### config.mk
export PLATFORM = asap7
export DESIGN_NAME = ram_fifo_ctrl
export DESIGN_NICKNAME = d
export VERILOG_FILES = /design/src/rtl/ram_fifo_ctrl.sv
export SDC_FILE = /design/constraint.sdc
export NUM_CORES = 1
export LEC_CHECK = 0
export ABC_CLOCK_PERIOD_IN_PS = 325
export BUFFER_PORTS_ARGS = -buffer_cell BUFx4_ASAP7_75t_R
export CORE_UTILIZATION = 50
export CORNER = BC
export DETAILED_ROUTE_END_ITERATION = 8
export PLACE_DENSITY = 0.73
export SLEW_MARGIN = 20
export SYNTH_ARGS = -nofsm -noshare
export SYNTH_HDL_FRONTEND = slang
export SYNTH_SLANG_ARGS = --single-unit
export TNS_END_PERCENT = 1
### constraint.sdc
# times in ps, capacitances in fF
create_clock -name clk -period 325 [get_ports clk]
set_input_delay 97.5 -clock clk [delete_from_list [all_inputs] [get_ports clk]]
set_output_delay 97.5 -clock clk [all_outputs]
set_load 3 [all_outputs]
### src/rtl/ram_fifo_ctrl.sv
// FIFO controller in front of a 1-cycle-latency RAM.
// A 2-entry output buffer hides the read latency.
module ram_fifo_ctrl #(
  parameter int D_WIDTH = 8,
  parameter int A_WIDTH = 4
) (
  input  logic               clk,
  input  logic               rst,
  input  logic               flush,
  input  logic               in_valid,
  input  logic [D_WIDTH-1:0] in_data,
  output logic               in_ready,
  output logic               out_valid,
  output logic [D_WIDTH-1:0] out_data,
  input  logic               out_ready,
  output logic [A_WIDTH+1:0] level,
  output logic               write_en,
  output logic [A_WIDTH-1:0] write_addr,
  output logic [D_WIDTH-1:0] write_data,
  output logic               read_en,
  output logic [A_WIDTH-1:0] read_addr,
  input  logic [D_WIDTH-1:0] read_data,
  input  logic               read_valid
);

  logic [A_WIDTH:0]   wp;
  logic [A_WIDTH:0]   rp;
  logic [A_WIDTH:0]   ram_cnt;
  logic               ram_full;
  logic               ram_empty;
  logic [1:0]         buf_cnt;
  logic               infl;
  logic [D_WIDTH-1:0] obuf [2];
  logic               push;
  logic               pop;
  logic               capture;
  logic [2:0]         occ;

  assign ram_cnt   = wp - rp;
  assign ram_full  = (ram_cnt == {1'b1, {A_WIDTH{1'b0}}});
  assign ram_empty = (wp == rp);

  // rst gating keeps the RAM strobes quiet while reset is held
  assign in_ready = !rst || (!ram_full && !flush);
  assign push     = rst && in_valid && !ram_full && !flush;
  assign pop      = out_valid && out_ready;
  assign capture  = read_valid && infl && !flush;

  assign write_en   = push;
  assign write_addr = wp[A_WIDTH-1:0];
  assign write_data = in_data;

  assign occ = {1'b0, buf_cnt} + {2'b00, infl} - {2'b00, pop};

  assign read_en   = rst && !ram_empty && !flush && (occ < 3'd2);
  assign read_addr = rp[A_WIDTH-1:0];

  assign out_valid = (buf_cnt != 2'd0);
  assign out_data  = obuf[0];

  assign level = {1'b0, ram_cnt}
               + {{(A_WIDTH+1){1'b0}}, infl}
               + {{A_WIDTH{1'b0}}, buf_cnt};

  always_ff @(posedge clk or negedge rst) begin
    if (!rst) begin
      wp      <= '0;
      rp      <= '0;
      buf_cnt <= 2'd0;
      infl    <= 1'b0;
      obuf[0] <= '0;
      obuf[1] <= '0;
    end else if (flush) begin
      wp      <= '0;
      rp      <= '0;
      buf_cnt <= 2'd0;
      infl    <= 1'b0;
    end else begin
      if (push)
        wp <= wp + 1'b1;
      if (read_en)
        rp <= rp + 1'b1;
      infl <= read_en || (infl && !read_valid);
      // capture+pop keeps buf_cnt, shifting so order holds
      case ({capture, pop})
        2'b11: begin
          if (buf_cnt == 2'd2) begin
            obuf[0] <= obuf[1];
            obuf[1] <= read_data;
          end else begin
            obuf[0] <= read_data;
          end
        end
        2'b10: begin
          if (buf_cnt == 2'd0)
            obuf[0] <= read_data;
          else
            obuf[1] <= read_data;
          buf_cnt <= buf_cnt + 2'd1;
        end
        2'b01: begin
          obuf[0] <= obuf[1];
          buf_cnt <= buf_cnt - 2'd1;
        end
        default: ;
      endcase
    end
  end

endmodule
**Yosys cells after proc, flatten, opt, wreduce, memory -nomap -nowiden**

Cells that the tools add are included.

- Logic and storage cells: 66
- RAM bits: 0
- Memories kept: 0
- Latch bits: 0
- Bits in registers: 29
- Bits in read-only memories: 0

- Add/sub/neg operators: 9
- Multiply operators: 0
- Bitwise gates (word level): 1
- Magnitude comparators: 1
- Shifts and indexed selects: 0
- Muxes and demuxes: 13
- Equality and inequality tests: 9
- Div/mod/pow operators: 0
- Reduce and logical (&&, ||, !) cells: 27

Operator list:

| kind | count |
|---|---|
| $mux W8 | 4 |
| $pmux W8 S3 | 1 |
| $mux W5 | 4 |
| $pmux W8 S2 | 1 |
| $logic_and A1 B1 Y1 | 11 |
| $add A5 B1 Y5 const B | 2 |
| $reduce_bool A2 Y1 | 4 |
| $add A5 B1 Y6 | 1 |
| $add A6 B2 Y6 | 1 |
| $eq A2 B2 Y1 const B | 3 |
| $ne A2 B2 Y1 const B | 3 |
| $reduce_bool A3 Y1 | 2 |
| $eq A5 B5 Y1 | 1 |
| $eq A5 B5 Y1 const B | 1 |
| $logic_not A1 Y1 | 5 |
| $sub A5 B5 Y5 | 1 |
| $pmux W2 S2 | 1 |
| $reduce_and A4 Y1 | 1 |
| $add A2 B1 Y3 | 1 |
| $lt A3 B2 Y1 const B | 1 |
| $reduce_and A3 Y1 | 1 |
| $sub A3 B1 Y3 | 1 |
| $add A2 B1 Y2 const B | 1 |
| $eq A2 B1 Y1 const B | 1 |
| other kinds (6) | 7 |

**Longest topological paths before layout**

Gate-level depths: netlist of the first run.

- Word-level depth: 7
- Depth in mapped cells: 8

**Worst setup path before layout of the first run**

OpenSTA, ideal clock, no wires.

- Kind: flip-flop to output port
- Start: register rp[0]
- End: output port level[4]
- Arrival: 223.5 ps
- Stages on the path, launching flop included: 8
- Data required time: 227.5 ps
- Path slack: 4.0 ps
- Path through: DFFASRHQNx1 > INVx1 > AND2x2 > FAx1 > FAx1 > INVx1 > AND3x1 > XOR2x2

- Cells in the longest elaborated chain, start to end: 3

RTL lines:

| what | line | text |
|---|---|---|
| start, declared | 27 | `logic [A_WIDTH:0] rp;` |
| start signal, assigned | 82 | `rp <= rp + 1'b1;` |
| $sub A5 B5 Y5 | 39 | `assign ram_cnt = wp - rp;` |
| $add A5 B1 Y6 | 62 | `+ {{(A_WIDTH+1){1'b0}}, infl}` |
| $add A6 B2 Y6 | 63 | `+ {{A_WIDTH{1'b0}}, buf_cnt};` |
| end, declared | 16 | `output logic [A_WIDTH+1:0] level,` |

No other way between the ends.

**Worst setup path in the final report of the first run**

Ends and elaborated chain as after synthesis.

==> flow_summary.yaml, run 1 <==
yosys:
  seq_area_frac_synth: 0.3812
  avgSynthCellArea_um2: 0.1299
  synth-seq-cells: 29
  synthTopCellsByCount: "INVx1 (32), BUFx2 (29), DFFASRHQNx1 (29)"
  synth_comb_area_leader: "compound AO/OA/AOI/OAI gates"
  synth_compound_area_frac: 0.1931
  yosysMostFrequentCell: "INVx1"
  synth-simple-area-share: 0.1871
  synthesis.area_um2: 28.84
  synthXorXnorAreaFrac: 0.06724
  ys_top_cells_by_area: "DFFASRHQNx1 (38%), BUFx2 (7.3%), AO21x1 (5.5%), NAND2x1 (5.5%), XNOR2x2 (5.0%)"
  postSynthCellCount: 222
  yosysWarnings: 1
  synth_fa_ha_area_frac: 0.03286
  ys.flop_type: "DFFASRHQNx1"
  synth_area_leader_cell: "DFFASRHQNx1"
  ys_types: 28
  synth_top_area_share: 0.3812
  async_flop_share: 1.000
routing:
  routed-wl-m4_um: 62
  drc: 0
  vias_per_cell: 6.101
  first_pass_iters: 2
  vias: 2062
  wl_m2_um: 199
  drt_iter0_markers: 59
  antenna_left: 0
  wl_m3_um: 246
  wirelength_um: 534
  wl_per_cell_um: 1.580
power:
  p_seq_frac: 0.405
  p_per_area_nw_per_um2: 10100
  power.leakage_nw: 21.39
  combinationalPowerShare: 0.352
  ir_worst_vdd_mv: 2.336
  netSwitchingFraction: 0.3414
  clkPwrFrac: 0.243
  power.switching_uw: 123.0
  p_int_uw: 237.2
layout:
  syn2layout_area_growth_pct: 23.61
  nNetsFinal: 309
  layout-drive-gt1-share: 0.3662
  fillCellCount: 332
  antenna_cells: 0
setup_path:
  critPathLaunchType: "flop"
  path_max_fanout: 2
  endpoint_kind: "output port"
  worstSetupPathType: "reg -> out"
  required_ps: 228
  worstPathArrival_ps: 256
sta:
  final_hold_viol_count: 0
  finalClockSkew_ps: 2.813
  fin_crit_ps: 353.3
  final_max_slew_viol_count: 0
  finalSetupViolCount: 6
  worst_pin_slew_ps: 98.96
  timing.final.crit_share: 1.087
  fmax_mhz: 2830
  maxSlewHeadroom: 0.6907
  rsz0062_at_grt: "true"
  hold_ws_ps: 39.76
  tns_ps: -141.0
  setup_ws_ps: -28.30
floorplan:
  start_util: 0.5233
  num_rows: 27
  die_height_um: 9.594
  dieArea_um2: 92.04
  die_w_um: 9.594
  coreArea_um2: 55.11
  pin_count: 56
clocking:
  clock_latency_ps: 37
  cts_root_buffer: "BUFx2"
  cts_inserted_buffers: 5
  htreeDepth: 2
  cts_tree: "built"
  cts_buffer_depth: 2
  clk_pin_slew_worst_paths_ps: 21
  hold_buffers: 0
  clkSinkCount: 29
worst_hold_path:
  hp-class: "reg -> reg"
placed_design:
  place_congestion: 0.5299
  dpl.hpwl_um: 405.1
  dp_slack_ps: 3.074
  portBuffers: 39
run_status:
  violations: "setup timing"
  status: "finished, violations left"
global_routing:
  grt_overflow_total: 0
  grt_pass1_vias: 1973
  grt_pass1_wl_um: 872
  grt_max_degree: 23
  grt_use_total: 0.07569
job:
  drv_cap: 0
==> power groups by stage <==
stage	logic [mW]	registers, mW	clock network [mW]
after floorplan	0.0915	0.148	0
after global placement	0.122	0.149	0
after detailed placement	0.123	0.149	0
after CTS	0.128	0.146	0.0890
after global routing	0.133	0.147	0.0927
final	0.127	0.146	0.0874
==> path summary, 6_finish.rpt <==
check | from | to | slack [ps] | cells past startpoint
max | rp[0] | level[4] | -28 | 8
max reg2reg | rp[0] | wp[2] | 72 | 11
min in group asynchronous | rst | out_data[7] | 57 | 1
min reg2reg | out_data[5] | out_data[5] | 40 | 1
min | out_data[5] | out_data[5] | 40 | 1
max in group asynchronous | rst | wp[3] | 221 | 2
==> final cells by class <==
class | count | area [um^2] | share of cell area
well taps | 54 | 1.575 | 0.04417
repair buffers | 58 | 5.847 | 0.1640
multi-input cells | 128 | 13.88 | 0.3894
inverters | 32 | 1.400 | 0.03926
clock inverters | 1 | 0.07290 | 0.002045
clock buffers | 7 | 0.6124 | 0.01718
tie cells | 29 | 1.268 | 0.03558
flip-flops and latches | 29 | 10.99 | 0.3084
==> timing repair <==
| item | CTS | global route |
|---|---|---|
| endpoints found under the hold margin | 0 | 0 |
| setup buffers | 6 | 0 |
| endpoints found under the setup margin | 7 | 7 |
| resized for setup | 12 | 0 |
| pin swaps | 12 | 1 |
==> state kept, by name, indices dropped and copies added, names as in the netlist <==
name	count
obuf	8
wp	5
buf_cnt	2
rp	5
out_data	8
infl	1
==> per-stage QoR <==
stage | total power, mW | util | cell area (um^2) | std cells
after floorplan | 0.2394 | - | 30.06 | 250
after global placement | 0.2709 | 0.6206 | 34.20 | 324
after detailed placement | 0.2719 | 0.6206 | 34.20 | 324
after CTS | 0.3625 | 0.6468 | 35.65 | 338
after global routing | 0.3733 | 0.6468 | 35.65 | 338
final | 0.3601 | 0.6468 | 35.65 | 338
==> layout by cell type, fill, tap and decap left out, types with 5 or more instances in the layout <==
cell	count
OAI21x1	5
NAND2x1	18
DFFASRHQNx1	29
BUFx4	33
AND2x2	7
OR3x1	5
BUFx3	19
NOR2x1	11
TIEHIx1	29
AO21x1	16
XNOR2x2	9
OA211x2	9
AND3x1	7
INVx1	32
BUFx2	6
AOI21x1	10
==> critical path: stages, from the launching register on <==
cell	delay [ps]
DFFASRHQNx1	45
INVx1	9
AND2x2	18
FAx1	24
FAx1	48
INVx1	15
AND3x1	22
XOR2x2	26
BUFx6f	12
==> cell families after synthesis <==
group / Yosys count
buffers and inverters: 64
AND/OR/NAND/NOR: 60
AO/OA/AOI/OAI: 51
flip-flops: 29
other: 1
adder cells (fa/ha/maj): 5
XOR/XNOR: 12
==> routing by layer <==
metal | share of wire | GRT usage | vias up
M2 | 0.37 | 0.1723 | 1104
M4 | 0.12 | 0.03148 | 40
M7 | 0 | 0 | -
M6 | 0 | 0 | 0
M3 | 0.46 | 0.1422 | 138
M5 | 0.049 | 0.02668 | 0
M1 | - | - | 780
No activity file was read; power rests on OpenSTA's default activity.
==> run 2: changes to the inputs <==
Settings changed: CORE_UTILIZATION 50 to 53, PLACE_DENSITY 0.73 to 0.77.
==> run 2 against run 1 <==
The run still ends with setup timing unresolved. Cell area about the same. Count of clock-buffer cells in the layout unchanged. Flip-flop and latch count stayed put. Cell count fell by 0.59%. Core utilization grew 2.0 points. First-iteration DRC count fell by 10%. Critical endpoint unchanged.
==> flow_summary.yaml, run 2 (synthesis results as in run 1) <==
run_status:
  status: "finished, violations left"
  violations: "setup timing"
clocking:
  cts_tree: "built"
  clkSinkCount: 29
  cts_buffer_depth: 2
  clock_latency_ps: 37
  htreeDepth: 2
  hold_buffers: 0
  cts_root_buffer: "BUFx2"
  clk_pin_slew_worst_paths_ps: 22
  cts_inserted_buffers: 5
routing:
  routed-wl-m4_um: 65
  vias_per_cell: 6.113
  wl_per_cell_um: 1.557
  wl_m3_um: 237
  drc: 0
  vias: 2054
  wirelength_um: 523
  drt_iter0_markers: 53
  antenna_left: 0
  wl_m2_um: 185
  first_pass_iters: 4
sta:
  rsz0062_at_grt: "true"
  finalSetupViolCount: 6
  fin_crit_ps: 358.9
  worst_pin_slew_ps: 96.62
  fmax_mhz: 2786
  timing.final.crit_share: 1.104
  finalClockSkew_ps: 2.728
  maxSlewHeadroom: 0.6981
  final_hold_viol_count: 0
  setup_ws_ps: -33.94
  final_max_slew_viol_count: 0
power:
  p_per_area_nw_per_um2: 10800
  power.leakage_nw: 21.33
  ir_worst_vdd_mv: 2.574
  power_uw: 385.2
layout:
  final_cell_mix: "BUFx4 (34), INVx1 (32), DFFASRHQNx1 (29), TIEHIx1 (29), NAND2x1 (18)"
  multi_input_area_um2: 13.87
  nNetsFinal: 307
  syn2layout_area_growth_pct: 23.71
  fillCellCount: 306
  sequential_cell_area_um2: 10.99
  layout_commonest_cell: "BUFx4"
  layout-drive-gt1-share: 0.3582
  antenna_cells: 0
setup_path:
  reg2reg_to: "rp[4]"
  critPathLaunchType: "flop"
  cp-endpoint: "level[4]"
  endpoint_kind: "output port"
  rr_worst_depth: 8
  worstPathArrival_ps: 261
  cpLargestDelayFamily: "adder cells"
  rrSetupSlack_ps: 74
  max_stage_delay_ps: 48
  crit_chain: "INVx1, AND2x2, FAx1, FAx1, INVx1, AND3x1, XOR2x2, BUFx6f"
  path_max_fanout: 2
  required_ps: 228
  worstSetupPathType: "reg -> out"
  crit_buf_inv: 3
  r2r-start: "wp[1]"
  slowest_stage: "FAx1"
  cp-startpoint: "rp[0]"
  crit_cells: 8
floorplan:
  die_height_um: 9.376
  start_util: 0.5387
  coreArea_um2: 53.54
  die_w_um: 9.376
  num_rows: 27
  dieArea_um2: 87.91
  pin_count: 56
placed_design:
  portBuffers: 39
  dp_slack_ps: 1.229
  place_congestion: 0.5231
  dpl.hpwl_um: 416.4
global_routing:
  grt_overflow_total: 0
  grt_max_degree: 27
  grt_pass1_wl_um: 884
  grt_pass1_vias: 1905
  grt_use_total: 0.07979
worst_hold_path:
  hp-class: "reg -> reg"
job:
  drv_cap: 0
## run 2: metrics by stage
| step | utilization | hold WS [ps] | cell area [um^2] | TNS, ps | instances |
|---|---|---|---|---|---|
| 3_3_place_gp | 0.6405 | 39.30 | 34.29 | 0 | 325 |
| 5_1_grt | 0.6664 | 40.38 | 35.68 | -226.5 | 336 |
| 6_report | 0.6664 | 39.37 | 35.68 | -158.8 | 336 |
| 4_1_cts | 0.6664 | 39.62 | 35.68 | -156.6 | 336 |
| 2_1_floorplan | - | 38.04 | 30.06 | 0 | 250 |
| 3_5_place_dp | 0.6405 | 39.36 | 34.29 | 0 | 325 |
## run 2: worst min-delay path by stage
| stage | depth (start not counted) | end | slack, ps | start |
|---|---|---|---|---|
| finish | 1 | out_data[3] | 39 | out_data[3] |
| global route | 1 | out_data[3] | 40 | out_data[3] |
| CTS | 1 | out_data[2] | 40 | out_data[2] |
| detailed placement | 1 | out_data[2] | 39 | out_data[2] |
| global placement | 1 | out_data[6] | 39 | out_data[6] |
| floorplan | 1 | out_data[1] | 38 | out_data[1] |
## run 2: what timing repair did
item / 4_1_cts / 5_1_grt
endpoints found under the setup margin: 7 / 7
setup buffers: 3 / 0
resized for setup: 10 / 0
pin swaps: 7 / 1
## run 2: area by class of cell
| type | count | share of cell area |
|---|---|---|
| timing repair buffer | 56 | 0.1586 |
| sequential | 29 | 0.3081 |
| tap | 54 | 0.04414 |
| multi-input combinational | 128 | 0.3886 |
| inverter | 32 | 0.03923 |
| clock buffer | 7 | 0.02329 |
| tie | 29 | 0.03555 |
| clock inverter | 1 | 0.002452 |
## run 2: per-layer routing
metal | share of wire | vias to the layer above | global-route usage
M7 | 0 | - | 0
M6 | 0 | 0 | 0.0007524
M5 | 0.063 | 2 | 0.03629
M4 | 0.12 | 53 | 0.03330
M3 | 0.45 | 147 | 0.1395
M2 | 0.35 | 1076 | 0.1856
M1 | - | 776 | -
## run 2: power breakdown
group | switching (mW) | internal [mW]
Clock | 0.0512 | 0.0640
Combinational | 0.0596 | 0.0651
Sequential | 0.0146 | 0.131
Total | 0.125 | 0.260
==> run 3: changes to the inputs <==
Settings changed: ABC_AREA from default to 1, PLACE_DENSITY 0.77 to 0.76.
==> run 3 against run 2 <==
The run still ends with setup timing unresolved. Register-to-register slack improved by 20 ps. Sequential power fell by 20%. Hold slack improved by 6.0 ps. Routed wire length rose by 3.8%. Synthesized cell count rose by 16%. Die area rose by 12%. Cell count rose by 11%. Total power fell by 3.1%. Count of clock-buffer cells in the layout rose by 1. Critical endpoint unchanged.
==> flow_summary.yaml, run 3 <==
floorplan:
  dieArea_um2: 98.49
  coreArea_um2: 61.73
  num_rows: 29
  pin_count: 56
  start_util: 0.5392
  die_height_um: 9.924
  die_w_um: 9.924
clocking:
  hold_buffers: 0
  cts_buffer_depth: 2
  clkSinkCount: 29
  clock_latency_ps: 37
  cts_inserted_buffers: 5
  cts_root_buffer: "BUFx2"
  htreeDepth: 2
  clk_pin_slew_worst_paths_ps: 22
  cts_tree: "built"
routing:
  wl_per_cell_um: 1.452
  drt_iter0_markers: 16
  vias_per_cell: 5.733
  drc: 0
  wirelength_um: 543
  first_pass_iters: 4
  wl_m3_um: 276
  wl_m2_um: 199
  antenna_left: 0
  routed-wl-m4_um: 45
  vias: 2144
power:
  power_uw: 373.2
  power.switching_uw: 128.7
  p_per_area_nw_per_um2: 9375
  combinationalPowerShare: 0.377
  clkPwrFrac: 0.312
  ir_worst_vdd_mv: 2.221
  p_seq_frac: 0.311
  p_int_uw: 244.4
  netSwitchingFraction: 0.3450
  power.leakage_nw: 23.62
setup_path:
  crit_buf_inv: 4
  worstSetupPathType: "reg -> out"
  cpLargestDelayFamily: "adder cells"
  critPathLaunchType: "flop"
  endpoint_kind: "output port"
  path_max_fanout: 2
  worstPathArrival_ps: 260
  required_ps: 228
  max_stage_delay_ps: 48
  crit_chain: "INVx2, NOR2x1, FAx1, INVx1, FAx1, INVx1, NOR2x1, AND2x2, XOR2x2, BUFx6f"
  slowest_stage: "DFFASRHQNx1"
sta:
  setup_ws_ps: -32.98
  final_max_slew_viol_count: 0
  fin_crit_ps: 358.0
  maxSlewHeadroom: 0.7606
  finalSetupViolCount: 6
  finalClockSkew_ps: 2.631
  rsz0062_at_grt: "true"
  fmax_mhz: 2793
  worst_pin_slew_ps: 76.62
  timing.final.crit_share: 1.101
  final_hold_viol_count: 0
yosys:
  synth_area_leader_cell: "DFFASRHQNx1"
  synth_top_area_share: 0.3303
  synth-seq-cells: 29
  ys.flop_type: "DFFASRHQNx1"
  avgSynthCellArea_um2: 0.1290
  async_flop_share: 1.000
  yosysWarnings: 1
  seq_area_frac_synth: 0.3303
  postSynthCellCount: 258
  synthesis.area_um2: 33.29
  yosysMostFrequentCell: "INVx1"
  ys_types: 30
  ys_top_cells_by_area: "DFFASRHQNx1 (33%), OAI21x1 (9.1%), NOR2x1 (6.8%), BUFx2 (5.7%), XOR2x2 (5.3%)"
  synthTopCellsByCount: "INVx1 (39), DFFASRHQNx1 (29), BUFx2 (26), NOR2x1 (26), OAI21x1 (26)"
layout:
  layout-drive-gt1-share: 0.3449
  layout_commonest_cell: "INVx1"
  final_cell_mix: "INVx1 (38), BUFx4 (33), DFFASRHQNx1 (29), TIEHIx1 (29)"
  antenna_cells: 0
  utilization: 0.6448
  syn2layout_area_growth_pct: 19.58
  nNetsFinal: 341
run_status:
  violations: "setup timing"
  status: "finished, violations left"
job:
  drv_cap: 0
placed_design:
  portBuffers: 39
  dpl.hpwl_um: 447.4
  place_congestion: 0.5376
global_routing:
  grt_overflow_total: 0
  grt_max_degree: 20
  grt_pass1_wl_um: 945
  grt_pass1_vias: 2109
  grt_use_total: 0.07401
worst_hold_path:
  hp-class: "reg -> reg"
## run 3: final cells by class
class	count	area (um^2)
fill	341	21.93
tap	58	1.691
tie	29	1.268
timing repair buffer	55	5.584
sequential	29	10.99
multi-input combinational	150	17.15
clock buffer	8	0.9477
inverter	45	2.172
## run 3: cells by family (layout without fill, tap and decap cells)
group           after synthesis  after routing  synth area share
compound gates               54             54            0.1792
xor+xnor                     17             17           0.08191
fa+ha+maj                     4              4           0.02453
buf+inv                      78            108            0.1533
flops                        29             29            0.3303
other cells                   1             29          0.001314
simple gates                 75             75            0.2295
## run 3: power groups by stage
stage | sequential (mW) | combinational [mW] | clock (mW)
floorplan | 0.119 | 0.110 | 0
global placement | 0.119 | 0.139 | 0
detailed placement | 0.119 | 0.140 | 0
CTS | 0.116 | 0.142 | 0.118
global route | 0.117 | 0.148 | 0.122
finish | 0.116 | 0.141 | 0.116
## run 3: worst register-to-register path, stage delays in order (launching register included)
cell         delay, ps
DFFASRHQNx1         48
INVx2               10
NOR2x1              11
FAx1                27
BUFx3               19
BUFx3               13
INVx1                7
OAI21x1             15
NAND2x2             10
AOI21x1             24
OAI21x1             21
OAI21x1             14
## run 3: layer usage
layer  vias up  part of all wire  track usage
M6           0                 0    0.0006614
M2        1150              0.37       0.1568
M4          34             0.083      0.02647
M3         112              0.51       0.1533
M7           -                 0            0
M5           2             0.039      0.02373
M1         846                 -            -
## run 3: path summary, 6_finish.rpt
check,startpoint,endpoint,slack (ps),depth (start not counted)
worst min register to register,wp[4],wp[4],45,1
worst max-delay path,wp[0],level[4],-33,10
min in group asynchronous,rst,buf_cnt[1],61,1
max in group asynchronous,rst,out_data[6],220,2
worst min-delay path,wp[4],wp[4],45,1
worst max register to register,wp[0],wp[1],94,11
## run 3: stage by stage
| step | setup WS (ps) | TNS (ps) | hold WS (ps) | instances | area, um^2 |
|---|---|---|---|---|---|
| 2_1_floorplan | -9.941 | -10.79 | 42.40 | 286 | 34.53 |
| 3_3_place_gp | 2.782 | 0 | 44.60 | 364 | 38.48 |
| 3_5_place_dp | -2.266 | -2.266 | 45.44 | 364 | 38.48 |
| 4_1_cts | -33.13 | -150.4 | 46.06 | 374 | 39.79 |
| 5_1_grt | -47.04 | -228.2 | 46.58 | 374 | 39.80 |
| 6_report | -32.98 | -150.2 | 45.38 | 374 | 39.80 |
## run 3: repair_timing
action | CTS | global route
endpoints found under the setup margin | 7 | 7
cloned | 0 | 0
setup buffers | 2 | 0
pin swaps | 8 | 1
resized for setup | 9 | 1
